File: config.mk
export PLATFORM = ihp-sg13g2
export DESIGN_NAME = alu_seq_driver
export DESIGN_NICKNAME = d
export VERILOG_FILES = /design/src/rtl/alu_seq_driver.sv
export SDC_FILE = /design/constraint.sdc
export NUM_CORES = 1
export LEC_CHECK = 0
export BUFFER_PORTS_ARGS = -buffer_cell sg13g2_buf_4
export CAP_MARGIN = 20
export CORE_MARGIN = 24
export CORE_UTILIZATION = 40
export DETAILED_ROUTE_END_ITERATION = 10
export PLACE_DENSITY_LB_ADDON = 0.15
export SKIP_LAST_GASP = 1
export SYNTH_ARGS = -nofsm -noshare
export SYNTH_HDL_FRONTEND = slang
export SYNTH_SLANG_ARGS = --single-unit
File: constraint.sdc
create_clock -name clk -period 1.1 [get_ports clk]
set_input_delay 0.22 -clock clk [delete_from_list [all_inputs] [get_ports clk]]
set_output_delay 0.22 -clock clk [all_outputs]
set_load 0.02 [all_outputs]
File: src/rtl/alu_seq_driver.sv
// Command front end for the 32-bit combinational ALU: loads operands, launches an
// execute, captures y/t one cycle later and holds the result until it is consumed.
module alu_seq_driver #(
  parameter int CNT_W = 16
) (
  input  logic             clk,
  input  logic             rstn,
  input  logic             cmd_valid,
  output logic             cmd_ready,
  input  logic [1:0]       cmd_sel,
  input  logic [31:0]      cmd_data,
  output logic [31:0]      alu_a,
  output logic [31:0]      alu_b,
  output logic [2:0]       alu_f,
  input  logic [31:0]      alu_y,
  input  logic [2:0]       alu_t,
  output logic             res_valid,
  input  logic             res_ready,
  output logic [31:0]      res_y,
  output logic [2:0]       res_t,
  output logic [2:0]       res_f,
  output logic [CNT_W-1:0] op_cnt
);

  typedef enum logic [1:0] {IDLE, EXEC, HOLD} state_t;

  localparam logic [1:0] SEL_LDA = 2'b00;
  localparam logic [1:0] SEL_LDB = 2'b01;
  localparam logic [1:0] SEL_EXE = 2'b10;
  localparam logic [1:0] SEL_CLR = 2'b11;

  state_t           state_q, state_d;
  logic [31:0]      a_q, a_d, b_q, b_d, res_y_q, res_y_d;
  logic [2:0]       f_q, f_d, res_t_q, res_t_d, res_f_q, res_f_d;
  logic             res_valid_q, res_valid_d;
  logic [CNT_W-1:0] op_cnt_q, op_cnt_d;

  // state_q resets asynchronously to IDLE, so cmd_ready is high while rstn is low
  assign cmd_ready = (state_q == IDLE);

  always_comb begin
    state_d     = state_q;
    a_d         = a_q;
    b_d         = b_q;
    f_d         = f_q;
    res_y_d     = res_y_q;
    res_t_d     = res_t_q;
    res_f_d     = res_f_q;
    res_valid_d = res_valid_q;
    op_cnt_d    = op_cnt_q;
    case (state_q)
      IDLE: begin
        if (cmd_valid) begin
          case (cmd_sel)
            SEL_LDA: a_d = cmd_data;
            SEL_LDB: b_d = cmd_data;
            SEL_EXE: begin
              f_d     = cmd_data[2:0];
              state_d = EXEC;
            end
            SEL_CLR: begin
              a_d      = '0;
              b_d      = '0;
              f_d      = '0;
              op_cnt_d = '0;
            end
            default: ;
          endcase
        end
      end
      EXEC: begin
        // A/B/F have been stable for a full cycle; the ALU output is settled
        res_y_d     = alu_y;
        res_t_d     = alu_t;
        res_f_d     = f_q;
        res_valid_d = 1'b1;
        op_cnt_d    = op_cnt_q + 1'b1;
        state_d     = HOLD;
      end
      HOLD: begin
        if (res_ready) begin
          res_valid_d = 1'b0;
          state_d     = IDLE;
        end
      end
      default: state_d = IDLE;
    endcase
  end

  always_ff @(posedge clk or negedge rstn) begin
    if (!rstn) begin
      state_q     <= IDLE;
      a_q         <= '0;
      b_q         <= '0;
      f_q         <= '0;
      res_y_q     <= '0;
      res_t_q     <= '0;
      res_f_q     <= '0;
      res_valid_q <= 1'b0;
      op_cnt_q    <= '0;
    end else begin
      state_q     <= state_d;
      a_q         <= a_d;
      b_q         <= b_d;
      f_q         <= f_d;
      res_y_q     <= res_y_d;
      res_t_q     <= res_t_d;
      res_f_q     <= res_f_d;
      res_valid_q <= res_valid_d;
      op_cnt_q    <= op_cnt_d;
    end
  end

  assign alu_a     = a_q;
  assign alu_b     = b_q;
  assign alu_f     = f_q;
  assign res_y     = res_y_q;
  assign res_t     = res_t_q;
  assign res_f     = res_f_q;
  assign res_valid = res_valid_q;
  assign op_cnt    = op_cnt_q;

endmodule

File: ihp-sg13g2_excerpts/config.mk
# From ihp-sg13g2/config.mk (excerpt)
# A value set with ?= is a default, which the design's own settings replace.
export DONT_USE_CELLS += \
sg13g2_lgcp_1 \
sg13g2_sighold \
sg13g2_slgcp_1 \
sg13g2_dfrbp_2
export IO_PLACER_V ?= Metal2
export IO_PLACER_H ?= Metal3
export MIN_ROUTING_LAYER    ?= Metal2
export MAX_ROUTING_LAYER    ?= Metal5
File: ihp-sg13g2_excerpts/tech.lef
# From ihp-sg13g2/lef/sg13g2_tech.lef (excerpt)
LAYER Metal2
  TYPE ROUTING ;
  DIRECTION VERTICAL ;
  PITCH 0.48 ;
  WIDTH 0.20 ;
END Metal2
LAYER Metal3
  TYPE ROUTING ;
  DIRECTION HORIZONTAL ;
  PITCH 0.42 ;
  WIDTH 0.20 ;
END Metal3
LAYER Metal4
  TYPE ROUTING ;
  DIRECTION VERTICAL ;
  PITCH 0.48 ;
  WIDTH 0.20 ;
END Metal4
LAYER Metal5
  TYPE ROUTING ;
  DIRECTION HORIZONTAL ;
  PITCH 0.42 ;
  WIDTH 0.20 ;
END Metal5
# From ihp-sg13g2/lef/sg13g2_stdcell.lef (excerpt)
SITE CoreSite
  CLASS CORE ;
  SIZE 0.48 BY 3.78 ;
END CoreSite
File: ihp-sg13g2_excerpts/setRC.tcl
# From ihp-sg13g2/setRC.tcl (excerpt)
# Resistance in kohm and capacitance in pF, per um of wire. Final timing uses extracted values instead.
set_layer_rc -layer Metal2 -resistance 2.53519E-03 -capacitance 1.69121E-04
set_layer_rc -layer Metal3 -resistance 1.54329E-03 -capacitance 1.82832E-04
set_layer_rc -layer Metal4 -resistance 6.31424E-04 -capacitance 1.66454E-04
set_layer_rc -layer Metal5 -resistance 6.84051E-04 -capacitance 8.57431E-05
set_wire_rc -signal -resistance 2.07259E-03 -capacitance 1.73072E-04
set_wire_rc -clock -resistance 2.48603E-03 -capacitance 1.44812E-04
File: ihp-sg13g2_excerpts/cells.lib
/* An excerpt, not the whole library; the values are those that the flow read. It holds, for a
   selection of cell families, the type with the most total area after synthesis of the first run.
   Some cells of the worst setup path after synthesis of the first run are included. Some of that
   path's arcs have their delay table, in full. The other tables are samples, cut to their first
   index points. Everything else is left out. */
/* ihp-sg13g2/lib/sg13g2_stdcell_typ_1p20V_25C.lib */
library (sg13g2_stdcell_typ_1p20V_25C) {
  delay_model : table_lookup;
  capacitive_load_unit (1,pf);
  leakage_power_unit : "1pW";
  time_unit : "1ns";
  voltage_unit : "1V";
  nom_temperature : 25;
  nom_voltage : 1.2;
  operating_conditions (sg13g2_stdcell_typ_1p20V_25C) {
    process : 1;
    temperature : 25;
    voltage : 1.2;
  }
  power_lut_template (POWER_7x7ds1) {
    variable_1 : input_transition_time;
    variable_2 : total_output_net_capacitance;
  }
  lu_table_template (TIMING_DELAY_7x7ds1) {
    variable_1 : input_net_transition;
    variable_2 : total_output_net_capacitance;
  }
  power_lut_template (passive_POWER_7x1ds1) {
    variable_1 : input_transition_time;
  }
  cell (sg13g2_and4_2) {
    area : 16.3296;
    pin (X) {
      direction : "output";
      function : "(A*B*C*D)";
      max_capacitance : 0.6;
      timing () {
        related_pin : "D";
        timing_sense : positive_unate;
        timing_type : combinational;
        cell_rise (TIMING_DELAY_7x7ds1) {
          index_1 ("0.0186, 0.0966, 0.174, 0.3294, 0.6408, 1.263, 2.5074");
          index_2 ("0.001, 0.0468, 0.078, 0.1296, 0.216, 0.36, 0.6");
          values ( \
            "0.16799, 0.266941, 0.314442, 0.387928, 0.509749, 0.708489, 1.0411", \
            "0.1966, 0.295924, 0.343739, 0.417784, 0.538429, 0.738523, 1.07079", \
            "0.218312, 0.318436, 0.366087, 0.440165, 0.56105, 0.760889, 1.09361", \
            "0.252832, 0.35552, 0.403629, 0.478143, 0.599036, 0.798832, 1.13134", \
            "0.306838, 0.415002, 0.4644, 0.538597, 0.659594, 0.859599, 1.19227", \
            "0.383453, 0.502926, 0.553567, 0.629666, 0.751062, 0.950741, 1.28347", \
            "0.485595, 0.62629, 0.683185, 0.76286, 0.88849, 1.08699, 1.41888" \
          );
        }
      }
    }
    pin (A) {
      direction : "input";
      capacitance : 0.00237367;
    }
    pin (B) {
      direction : "input";
      capacitance : 0.00249258;
    }
    pin (C) {
      direction : "input";
      capacitance : 0.00249039;
    }
    pin (D) {
      direction : "input";
      capacitance : 0.0024971;
    }
  }
  cell (sg13g2_buf_2) {
    area : 9.072;
    cell_leakage_power : 181.545;
    pin (X) {
      direction : "output";
      function : "A";
      max_capacitance : 0.6;
    }
    pin (A) {
      direction : "input";
      capacitance : 0.00261926;
    }
  }
  cell (sg13g2_dfrbpq_1) {
    area : 48.9888;
    cell_leakage_power : 510.516;
    pin (Q) {
      direction : "output";
      function : "IQ";
      max_capacitance : 0.3;
      timing () {
        related_pin : "CLK";
        timing_sense : non_unate;
        timing_type : rising_edge;
        cell_rise (TIMING_DELAY_7x7ds1) {
          index_1 ("0.0186, 0.0966, 0.174, 0.3294, 0.6408, 1.263, 2.5074");
          index_2 ("0.001, 0.0234, 0.039, 0.0648, 0.108, 0.18, 0.3");
          values ( \
            "0.156312, 0.221556, 0.264872, 0.336742, 0.456284, 0.655461, 0.98727", \
            "0.193883, 0.259702, 0.303134, 0.374646, 0.494267, 0.693571, 1.02603", \
            "0.219552, 0.28525, 0.328671, 0.400172, 0.519756, 0.718981, 1.05283", \
            "0.258003, 0.323679, 0.367198, 0.438686, 0.558207, 0.75734, 1.0894", \
            "0.313349, 0.378983, 0.422406, 0.494019, 0.613563, 0.812697, 1.14462", \
            "0.389671, 0.455303, 0.498808, 0.570266, 0.689911, 0.889149, 1.22102", \
            "0.492522, 0.55849, 0.601935, 0.673454, 0.793027, 0.992345, 1.32417" \
          );
        }
      }
    }
    pin (CLK) {
      direction : "input";
      capacitance : 0.00276968;
      internal_power () {
        rise_power (passive_POWER_7x1ds1) {
          index_1 ("0.0186, 0.0966");
          values ( \
            "0.0110468, 0.0106605" \
          );
        }
      }
    }
    pin (D) {
      direction : "input";
      capacitance : 0.00141962;
    }
    pin (RESET_B) {
      direction : "input";
      capacitance : 0.00508666;
    }
    ff (IQ,IQN) {
      clear : "RESET_B'";
      clocked_on : "CLK";
      next_state : "D";
    }
  }
  cell (sg13g2_mux2_1) {
    area : 18.144;
    cell_leakage_power : 246.339;
    pin (X) {
      direction : "output";
      function : "(!S*A0)+(S*A1)";
      max_capacitance : 0.3;
    }
    pin (A0) {
      direction : "input";
      capacitance : 0.00278055;
    }
    pin (A1) {
      direction : "input";
      capacitance : 0.00288461;
    }
    pin (S) {
      direction : "input";
      capacitance : 0.00505031;
    }
  }
  cell (sg13g2_nand2_1) {
    area : 7.2576;
    cell_leakage_power : 81.2456;
    pin (Y) {
      direction : "output";
      function : "!(A*B)";
      max_capacitance : 0.3;
      internal_power () {
        related_pin : "B";
        rise_power (POWER_7x7ds1) {
          index_1 ("0.0186, 0.0966");
          index_2 ("0.001, 0.0234");
          values ( \
            "0.00191815, 0.00206323", \
            "0.00176814, 0.00192937" \
          );
        }
      }
    }
    pin (A) {
      direction : "input";
      capacitance : 0.00288593;
    }
    pin (B) {
      direction : "input";
      capacitance : 0.00297812;
    }
  }
  cell (sg13g2_o21ai_1) {
    area : 9.072;
    cell_leakage_power : 126.64;
    pin (Y) {
      direction : "output";
      function : "!((A1+A2)*B1)";
      max_capacitance : 0.3;
    }
    pin (A1) {
      direction : "input";
      capacitance : 0.00337155;
    }
    pin (A2) {
      direction : "input";
      capacitance : 0.0033406;
    }
    pin (B1) {
      direction : "input";
      capacitance : 0.00320963;
    }
  }
  cell (sg13g2_or4_1) {
    area : 14.5152;
    pin (X) {
      direction : "output";
      function : "(A+B+C+D)";
      max_capacitance : 0.3;
      timing () {
        related_pin : "D";
        timing_sense : positive_unate;
        timing_type : combinational;
        cell_fall (TIMING_DELAY_7x7ds1) {
          index_1 ("0.0186, 0.0966, 0.174, 0.3294, 0.6408, 1.263, 2.5074");
          index_2 ("0.001, 0.0234, 0.039, 0.0648, 0.108, 0.18, 0.3");
          values ( \
            "0.140717, 0.227439, 0.269335, 0.331066, 0.429531, 0.590212, 0.856676", \
            "0.166576, 0.253652, 0.295168, 0.357419, 0.455544, 0.61642, 0.883114", \
            "0.190548, 0.278023, 0.319844, 0.382225, 0.48088, 0.641735, 0.908405", \
            "0.228767, 0.317814, 0.359922, 0.422907, 0.522306, 0.683671, 0.950641", \
            "0.28448, 0.377771, 0.420189, 0.482628, 0.582711, 0.744735, 1.0125", \
            "0.356484, 0.462667, 0.506908, 0.571073, 0.669032, 0.830473, 1.09893", \
            "0.458188, 0.582065, 0.629707, 0.696459, 0.79715, 0.960207, 1.22607" \
          );
        }
      }
    }
    pin (A) {
      direction : "input";
      capacitance : 0.00258785;
    }
    pin (B) {
      direction : "input";
      capacitance : 0.00249715;
    }
    pin (C) {
      direction : "input";
      capacitance : 0.00246439;
    }
    pin (D) {
      direction : "input";
      capacitance : 0.00238229;
    }
  }
}
## Word-level counts from Yosys, hierarchy flattened

Index checks and enable logic that the tools add are counted.

| storage, ports and cells | value |
|---|---|
| register bits after elaboration | 124 |
| input port bits | 73 |
| output and inout port bits | 123 |
| word-level logic and storage cells | 44 |

| cells by class | value |
|---|---|
| add/subtract/negate cells | 1 |
| equal/unequal tests | 9 |
| multiplexer cells | 12 |
| reductions and logical operators | 13 |

Operators by type and width:

| kind | count |
|---|---|
| $pmux 32 s2 | 2 |
| $mux 16 | 2 |
| $pmux 16 s2 | 1 |
| $add 16x1->16 const B | 1 |
| $reduce_and 3->1 | 5 |
| $reduce_bool 2->1 | 5 |
| $eq 2x2->1 const B | 3 |
| $mux 2 | 3 |
| $pmux 2 s3 | 1 |
| $pmux 3 s2 | 1 |
| $eq 2x1->1 const B | 2 |
| $logic_not 2->1 | 2 |
| $ne 2x1->1 const B | 2 |
| $ne 2x2->1 const B | 2 |
| $pmux 1 s2 | 1 |
| $reduce_and 2->1 | 1 |
| $mux 1 | 1 |

## Logic depth before layout (Yosys ltp)

Gate-level depths: netlist of the first run.

| logic depth | value |
|---|---|
| depth after elaboration | 4 |
| gate-level depth with buffers | 6 |
| depth with buffers taken out | 4 |

## Worst setup path after synthesis of the first run

OpenSTA, ideal clock, no wires.

| path | value |
|---|---|
| path type | flip-flop to flip-flop |
| start point | register op_cnt_q[0] (netlist: op_cnt[0]) |
| end point | register op_cnt_q[13] (netlist: op_cnt[13]) |
| library setup time | 0.127 ns |
| data arrival time | 0.909 ns |
| required time | 0.973 ns |
| path slack | 0.064 ns |
| cell stages (with the launch flop) | 5 |
| path buffers | 0 |
| clock period less this slack | 1.036 ns |
| cell sequence | dfrbpq_1 and4_2 nand4_1 or4_1 o21ai_1 |

| on the way | value |
|---|---|
| cells in the longest elaborated chain, start to end | 2 |

Ends and longest elaborated chain:

| item | line | RTL |
|---|---|---|
| from (decl) | 36 | `logic [CNT_W-1:0] op_cnt_q, op_cnt_d;` |
| from (signal assigned) | 110 | `op_cnt_q <= op_cnt_d;` |
| $add 16x1->16 | 77 | `op_cnt_d = op_cnt_q + 1'b1;` |
| $pmux 16 s2 | 51 | `case (state_q)` |

Every way passes these cells.
A chain may end at the register's enable or synchronous reset.

## Worst setup path after layout of the first run

| path | value |
|---|---|
| start point | register state_q[0] |
| end point | output cmd_ready |

| on the way | value |
|---|---|
| cells in the longest elaborated chain, start to end | 1 |

Ends and longest elaborated chain:

| item | line | RTL |
|---|---|---|
| from (decl) | 32 | `state_t state_q, state_d;` |
| from (signal assigned) | 102 | `state_q <= state_d;` |
| $logic_not 2->1 | 39 | `assign cmd_ready = (state_q == IDLE);` |
| to (decl) | 9 | `output logic cmd_ready,` |

Every way passes these cells.

## Cells and area after synthesis of the first run, for the excerpt's cell types

Instances and area:

| cell | count | area (um2) |
|---|---|---|
| dfrbpq_1 | 124 | 6074.6 |
| nand2_1 | 107 | 776.6 |
| o21ai_1 | 84 | 762.0 |
| mux2_1 | 38 | 689.5 |
| buf_2 | 22 | 199.6 |
| and4_2 | 2 | 32.7 |
| or4_1 | 2 | 29.0 |
| other types (18) | 71 | 669.4 |
| total | 450 | 9233.4 |

## Slew, load and delay along the worst setup path after synthesis of the first run

OpenSTA, ideal clock, no wires.

| launch | value |
|---|---|
| path type | flip-flop to flip-flop |
| clock arrival at the launching flip-flop | 0.0000 ns |

Arc by arc:

| cell | timing arc | transitions | input transition (ns) | load (pF) | cell delay (ns) |
|---|---|---|---|---|---|
| dfrbpq_1 | CLK to Q | rise to rise | 0.0000 | 0.0405 | 0.2600 |
| and4_2 | D to X | rise to rise | 0.1717 | 0.0178 | 0.2545 |
| nand4_1 | B to Y | rise to fall | 0.0725 | 0.0103 | 0.1647 |
| or4_1 | D to X | fall to fall | 0.1588 | 0.0031 | 0.1941 |
| o21ai_1 | B1 to Y | fall to rise | 0.0438 | 0.0014 | 0.0354 |

| end of the path | value |
|---|---|
| data arrival time | 0.9087 ns |
| required time | 0.9726 ns |
| path slack | 0.0639 ns |

==> metrics, run 1 <==
status complete, but fails checks; crit path capture type output port; sequential share of the synthesized area 65.8%; Slew Limit Fails 0; Area after DPL 12600 um2; Power Total 16.5 mW; routed via count 4216; slew of the pin with the lowest slew margin 0.338 ns; Tapcells 0; Final WS setup 0.0570 ns; dpl hpwl 18.2 mm; Syn Inst Count 450; Netlist cell types 25; DR pass1 iterations 4; pre-CTS setup slack 0.00236 ns; GR Overflow Total 0; cts hold-fix bufs 0; Top Ports 196; row count 39; post-route ant nets 0; CTS tree done; Final Skew 0.00279 ns; CTS max path bufs 3; full die area 40000 um2; pwr/cell area 1160 nW/um2; vias per cell 5.60; first-pass GRT wire length 33.5 mm; Final Setup Violations 0; final hold viol count 0; vias in the first global route 4593; H-tree depth 5; YS warnings 1; crit path launch state_q[0]; Data arrival, critical path 0.82 ns; required time of the critical path 0.88 ns; core area 22400 um2; Initial DRC Count 196; max-fanout violation count 1; fin crit period 1.04 ns; initial antenna violation count 0; Inserted Clock Buffers 49; Avg WL per Cell 30.0 um; Final Hold Slack 0.0148 ns; fmax 959 MHz; antenna cell count 0; # DRC 0; Final Cycle Share 94.8%; Initial Utilization 41.3%; port bufs 195; Worst Hold Class in -> reg; largest net degree at the start of global routing 17; HP Start cmd_sel[0]; syn_nets 523; nets@finish 824; failing checks fanout limit; CTS clk-pin slew, worst paths 0.02 ns; Setup crit start kind flop; Die Wd 200 um; Sink Count 124; CTS root buf buf_8; post-route design area 14200 um2; Skew-Pair Late Insertion Delay 0.36 ns; Die Span Y 200 um; Crit Path Class reg -> out; Worst Path Max Fanout 5; area grow syn2layout 53.7%; Slew HR 86.5%; gr usage total 7.53%; RSZ-0062 raised after global routing true; peak ir drop on the vdd network 16300 uV; GP Congestion 0.541; area of the mapped netlist 9230 um2; number of max-cap violations 0; final WL 22.6 mm; Pleak 657 nW; #FFs+latches synth 124; syn_area_per_cell 20.5 um2; total negative slack 0 ns; worst r2r src op_cnt[10]; fraction of layout cells with a size suffix above 1 38.0%
[logic make-up after synthesis]
logic type | after synthesis | synth area share [%]
compound gates | 102 | 10.3
xor+xnor | 1 | 0.157
buf+inv | 34 | 3.16
flops | 124 | 65.8
mux | 38 | 7.47
simple gates | 151 | 13.1
[cell usage after synthesis (all sizes together)]
cell    instances  area (um2)
nor2            7        50.8
inv             6        32.7
nand4           3        32.7
nand2         107         777
or3             1        12.7
xnor2           1        14.5
o21ai          84         762
and4            2        32.7
nand2b          3        27.2
and2            4        36.3
mux2           38         689
or4             2        29.0
a21o            5        63.5
nor2b           2        18.1
dfrbpq        124        6070
nor3            3        27.2
nand3          14         127
a22oi           3        32.5
and3            2        25.4
nand3b          1        12.7
a21oi          10        96.2
buf            28         259
[where the power goes]
part | internal, mW | switching, mW
Clock | 4.31 | 1.68
Sequential | 7.36 | 0.356
Combinational | 1.44 | 1.36
Total | 13.1 | 3.39
[worst max-delay path, stage by stage (launching register included)]
cell,delay (ns)
dfrbpq_1,0.20
nor2_2,0.12
buf_4,0.14
[cell type report]
type	count	area (um2)
clock inverter	4	21.8
timing repair buffer	278	3680
multi-input combinational	292	2870
clock buffer	49	1500
sequential	124	6070
fill	1057	8170
inverter	6	32.7
[through the flow]
step,utilization [%],std cells
after floorplan,-,450
after global placement,56.5,699
after detailed placement,56.5,699
after CTS,63.3,751
after global routing,63.5,753
final,63.5,753
[layout by cell type, fill, tap and decap left out]
cell	synthesis	layout
nor2_1	7	6
nand3b_1	1	1
or3_1	1	1
xnor2_1	1	1
a21o_1	5	5
inv_1	6	10
nand3_1	14	14
and4_2	2	2
buf_1	5	46
nand2b_1	3	3
nor2b_2	0	1
and3_1	2	2
o21ai_1	84	84
a21oi_1	9	9
a22oi_1	3	3
buf_8	1	39
mux2_1	38	38
nor3_1	3	3
or4_1	2	2
nand4_1	3	3
and2_1	4	4
nor2b_1	2	1
dfrbpq_1	124	124
buf_4	0	206
a21oi_2	1	1
buf_16	0	17
buf_2	22	19
nand2_1	107	107
nor2_2	0	1
[final timing paths]
check                             endpoint  slack (ns)  depth (start not counted)
max in group asynchronous        res_y[22]        0.61                          3
worst min register to register   alu_b[29]        0.28                          2
worst max-delay path             cmd_ready        0.06                          2
min in group asynchronous         res_y[5]        0.19                          2
worst max register to register  op_cnt[15]        0.07                          4
worst min-delay path            state_q[0]        0.01                          2
[routing by layer]
layer	vias to the layer above	wire [um]	global-route usage [%]	part of all wire, %
Metal1	2243	-	-	-
Metal2	1931	12000	18.1	53
Metal3	40	10400	12.6	46
Metal4	2	141	0	0.63
Metal5	-	12	0	0.053
[sequential cells by signal (all words and copies together), names as in the netlist]
register   count
res_valid      1
res_y         32
state_q        2
alu_b         32
op_cnt        16
alu_a         32
res_t          3
alu_f          3
res_f          3
[what timing repair did]
| action | in CTS | in global routing |
|---|---|---|
| pin swaps | 0 | 6 |
| resized for setup | 1 | 8 |
| setup buffers | 0 | 2 |
| setup endpoints to repair | 1 | 52 |
Power figures use the tool's default switching activity.
==> run 2: changes to the inputs <==
- CORE_UTILIZATION: 40 -> 50
==> run 2 against run 1 <==
The run still ends with fanout limit unresolved. Die area fell by 15%. Utilization increased by 19 points. Combinational power up 10%. First-iteration DRC count grew 47%. Critical path depth up 5. Global-route usage increased by 2.6 points. Cell count up 9.4%. Clock power fell by 41%. Largest power group unchanged. Power decreased by 13%. Register-to-register slack lost 0.06 ns. Flip-flop and latch count stayed put.
==> metrics, run 2 (synthesis gave the netlist of run 1 again) <==
pre-CTS setup slack -0.00361 ns; gr busiest metal Metal2; gr usage total 10.1%; core area 18000 um2; Initial DRC Count 288; worst r2r dst alu_b[24]; Metal4 wire length 662 um; Area after DPL 12600 um2; Psw 3.20 mW; Int Power 11.2 mW; most frequent cells in the layout buf_4 (240), dfrbpq_1 (120), nand2_1 (107); routed via count 4678; fmax 915 MHz; crit path capture type flop; dpl hpwl 18.0 mm; Worst Path Max Fanout 6; Pleak 366 nW; final hold viol count 0; clock share of power 24.5%; number of max-cap violations 0; pwr/cell area 974 nW/um2; Final Skew 0.0126 ns; CTS root buf buf_4; Metal4 Use GR 0%; H-tree depth 5; largest net degree at the start of global routing 17; peak ir drop on the vdd network 16600 uV; Worst Hold Class in -> reg; post-route design area 14700 um2; WL Metal3 10.2 mm; RSZ-0062 raised after global routing true; required time of the critical path 1.37 ns; status complete, but fails checks; Initial Utilization 51.4%; Setup crit start kind flop; vias per cell 5.68; initial antenna violation count 0; Metal3 Use GR 14.5%; post-route ant nets 0; nets@finish 895; Slew HR 91.1%; wl on Metal2 14.5 mm; CTS max path bufs 3; Top Ports 196; failing checks fanout limit; Skew-Pair Late Insertion Delay 0.43 ns; Final Cycle Share 99.4%; CTS clk-pin slew, worst paths 0.04 ns; R2R depth 7; Final WS setup 0.00695 ns; Die Span Y 184 um; antenna cell count 0; Comb power frac 21.6%; Worst setup endpoint alu_b[24]; Seq pwr share 54.0%; Crit Path Class reg -> reg; Sink Count 124; GR Layer Usage Metal2 27.3%; Die Wd 184 um; area grow syn2layout 59.7%; reg2reg setup slack 0.007 ns; row count 35; commonest non-fill, non-tap cell in the layout buf_4; final WL 25.4 mm; CTS tree done; GP Congestion 0.577; max-fanout violation count 1; crit path launch state_q[1]; Avg WL per Cell 30.8 um; Slew Limit Fails 0; Fill cells 619; DR pass1 iterations 4; GR Overflow Total 0; vias in the first global route 4860; Tapcells 0; fraction of layout cells with a size suffix above 1 36.3%; Data arrival, critical path 1.37 ns; # DRC 0; port bufs 195; first-pass GRT wire length 37.7 mm; Sw Share 22.3%; Inserted Clock Buffers 49; full die area 33800 um2; worst r2r src state_q[1]; slew of the pin with the lowest slew margin 0.222 ns; Final Setup Violations 0; fin crit period 1.09 ns
[run 2: metal layers]
layer   share of wire, %  vias to the layer above
Metal1                 -                     2392
Metal2                57                     2189
Metal3                40                       97
Metal4               2.6                        0
Metal5                 0                        -
[run 2: area by class of cell]
cell class              instances  area (um2)  share of cell area [%]
flip-flops and latches        124        6080                    41.3
repair buffers                349        4880                    33.1
multi-input cells             292        2870                    19.5
clock buffers                  49         856                    5.81
inverters                       6        32.7                   0.222
clock inverters                 4        21.8                   0.148
[run 2: timing repair]
item	4_1_cts	5_1_grt
gates resized for setup	6	16
hold endpoints to repair	84	4
setup buffers	0	6
hold buffers	62	3
setup endpoints to repair	4	39
pin swaps	0	6
[run 2: worst min-delay path by stage]
stage	startpoint	end	slack (ns)	cells past startpoint
CTS	cmd_data[31]	alu_a[31]	0.001	3
global placement	alu_a[13]	alu_a[13]	0.27	2
floorplan	cmd_sel[0]	state_q[0]	0.28	1
detailed placement	alu_a[24]	alu_a[24]	0.28	2
finish	cmd_data[0]	alu_f[0]	0.02	3
global route	cmd_data[0]	alu_b[0]	0.0005	3
[run 2: power by group through the flow]
stage | Clock [mW] | Combinational, mW | Sequential [mW]
finish | 3.51 | 3.09 | 7.75
global route | 3.77 | 3.31 | 7.82
CTS | 3.50 | 3.01 | 7.71
detailed placement | 0 | 2.86 | 7.76
global placement | 0 | 2.80 | 7.74
floorplan | 0 | 0.586 | 8.23
[run 2: worst max-delay path, stage by stage (launching register included)]
cell      delay [ns]
dfrbpq_2        0.21
nor2_2          0.12
buf_1           0.10
nand3_1         0.09
buf_4           0.11
buf_4           0.09
buf_4           0.09
o21ai_1         0.13
[run 2: through the flow]
step	power (mW)	instances	hold slack (ns)	utilization, %	TNS, ns
after CTS	14.2	815	0.00127	80.9	0
after floorplan	8.81	450	0.276	-	0
after detailed placement	10.6	701	0.279	70.4	-0.00361
after global routing	14.9	824	0.000474	82.0	-0.339
after global placement	10.5	701	0.275	70.4	0
final	14.4	824	0.0174	82.0	0
==> run 3: changes to the inputs <==
- CORE_MARGIN: 24 -> default
==> run 3 against run 2 <==
The run still ends with fanout limit unresolved. Setup slack better by 0.018 ns. Utilization shrank 0.13 points. Worst hold slack lost 0.0014 ns. Non-clock buffer count is 2 lower. Cell count decreased by 0.24%. Via count is essentially flat. Clock skew decreased by 0.0025 ns. Die area shrank 14%. Register-to-register slack better by 0.02 ns. Combinational power decreased by 2%. Critical endpoint is now cmd_ready.
==> metrics, run 3 (synthesis gave the netlist of run 1 again) <==
Seq pwr share 54.4%; peak ir drop on the vdd network 15400 uV; CTS tree done; clock share of power 24.4%; Avg WL per Cell 28.8 um; port bufs 195; final WL 23.7 mm; # DRC 0; Die Span Y 171 um; post-route design area 14700 um2; routed via count 4677; Inserted Clock Buffers 49; dpl cells 692; Worst setup endpoint cmd_ready; CTS clk-pin slew, worst paths 0.03 ns; fmax 930 MHz; RSZ-0062 raised after global routing true; CTS max path bufs 3; Metal4 wire length 742 um; commonest non-fill, non-tap cell in the layout buf_4; Top Ports 196; core area 17900 um2; first-pass GRT wire length 35.1 mm; nets@finish 893; antenna cell count 0; Worst Path Max Fanout 7; Final Setup Violations 0; Crit Path Class reg -> out; Pleak 369 nW; number of max-cap violations 0; largest net degree at the start of global routing 17; area grow syn2layout 58.8%; worst r2r src op_cnt[7]; Area after DPL 12500 um2; Slew HR 89.8%; Int Power 11.1 mW; Cells on Worst Hold Path 3; wl on Metal2 13.8 mm; Initial Utilization 51.6%; final hold viol count 0; Psw 3.12 mW; GR Overflow Total 0; vias in the first global route 4815; Sw Share 21.9%; dpl hpwl 16.8 mm; crit path capture type output port; R2R depth 4; crit path launch state_q[1]; DR pass1 iterations 4; most frequent cells in the layout buf_4 (238), dfrbpq_1 (114), nand2_1 (107); status complete, but fails checks; full die area 29200 um2; Tapcells 0; row count 35; fin crit period 1.07 ns; GP Congestion 0.569; slew of the pin with the lowest slew margin 0.256 ns; worst r2r dst op_cnt[13]; Initial DRC Count 250; Worst Hold Class in -> reg; Sink Count 124; pwr/cell area 971 nW/um2; Comb power frac 21.2%; Skew-Pair Late Insertion Delay 0.42 ns; post-route ant nets 0; Slew Limit Fails 0; Data arrival, critical path 0.85 ns; Die Wd 171 um; vias per cell 5.69; reg2reg setup slack 0.03 ns; Final Cycle Share 97.7%; failing checks fanout limit; fraction of layout cells with a size suffix above 1 36.5%; Final Skew 0.0100 ns; Setup crit start kind flop; WL Metal3 9.20 mm; max-fanout violation count 1; gr usage total 10.9%; Cell Count, Final, Fillers Out 822; initial antenna violation count 0; H-tree depth 5; CTS root buf buf_4; required time of the critical path 0.88 ns
==> run 3: cell type report <==
cell class | instances | area (um2)
clock inverters | 4 | 21.8
repair buffers | 347 | 4790
inverters | 6 | 32.7
clock buffers | 49 | 856
multi-input cells | 292 | 2870
fillers | 596 | 3240
flip-flops and latches | 124 | 6090
==> run 3: how the worst min path moves through the flow <==
| stage | start | to | slack [ns] |
|---|---|---|---|
| 2_1_floorplan | cmd_sel[0] | state_q[0] | 0.28 |
| 3_3_place_gp | alu_a[21] | alu_a[21] | 0.27 |
| 3_5_place_dp | alu_b[16] | alu_b[16] | 0.28 |
| 4_1_cts | cmd_data[29] | alu_a[29] | 0.002 |
| 5_1_grt | cmd_data[23] | alu_a[23] | 0.002 |
| 6_report | cmd_data[23] | alu_a[23] | 0.02 |
==> run 3: timing repair <==
action,in CTS,in global routing
endpoints found under the setup margin,5,22
resized for setup,7,20
setup buffers,0,12
endpoints found under the hold margin,83,4
pin swaps,0,7
hold buffers,63,3
==> run 3: layer usage <==
metal | GRT usage, % | part of all wire [%] | vias up
Metal3 | 15.0 | 39 | 106
Metal2 | 29.5 | 58 | 2193
Metal5 | 0 | 0 | -
Metal4 | 0.531 | 3.1 | 0
Metal1 | - | - | 2378
==> run 3: power groups by stage <==
| stage | clock [mW] | combinational [mW] | sequential [mW] |
|---|---|---|---|
| 2_1_floorplan | 0 | 0.586 | 8.23 |
| 3_3_place_gp | 0 | 2.74 | 7.74 |
| 3_5_place_dp | 0 | 2.80 | 7.77 |
| 4_1_cts | 3.48 | 2.97 | 7.72 |
| 5_1_grt | 3.72 | 3.20 | 7.82 |
| 6_report | 3.48 | 3.02 | 7.74 |
==> run 3: per-stage QoR <==
stage	hold slack [ns]	setup slack, ns	TNS [ns]	power, mW	utilization [%]
after floorplan	0.276	0.0639	0	8.81	-
after global placement	0.275	0.0736	0	10.5	70.0
after detailed placement	0.279	0.0227	0	10.6	70.0
after CTS	0.00165	0.0126	0	14.2	80.7
after global routing	0.00249	-0.0373	-0.0982	14.7	81.9
final	0.0160	0.0251	0	14.2	81.9
==> run 3: critical path, cell delays in order (launching register included) <==
cell and delay (ns):
dfrbpq_2 0.21, nor2_2 0.10, buf_4 0.13
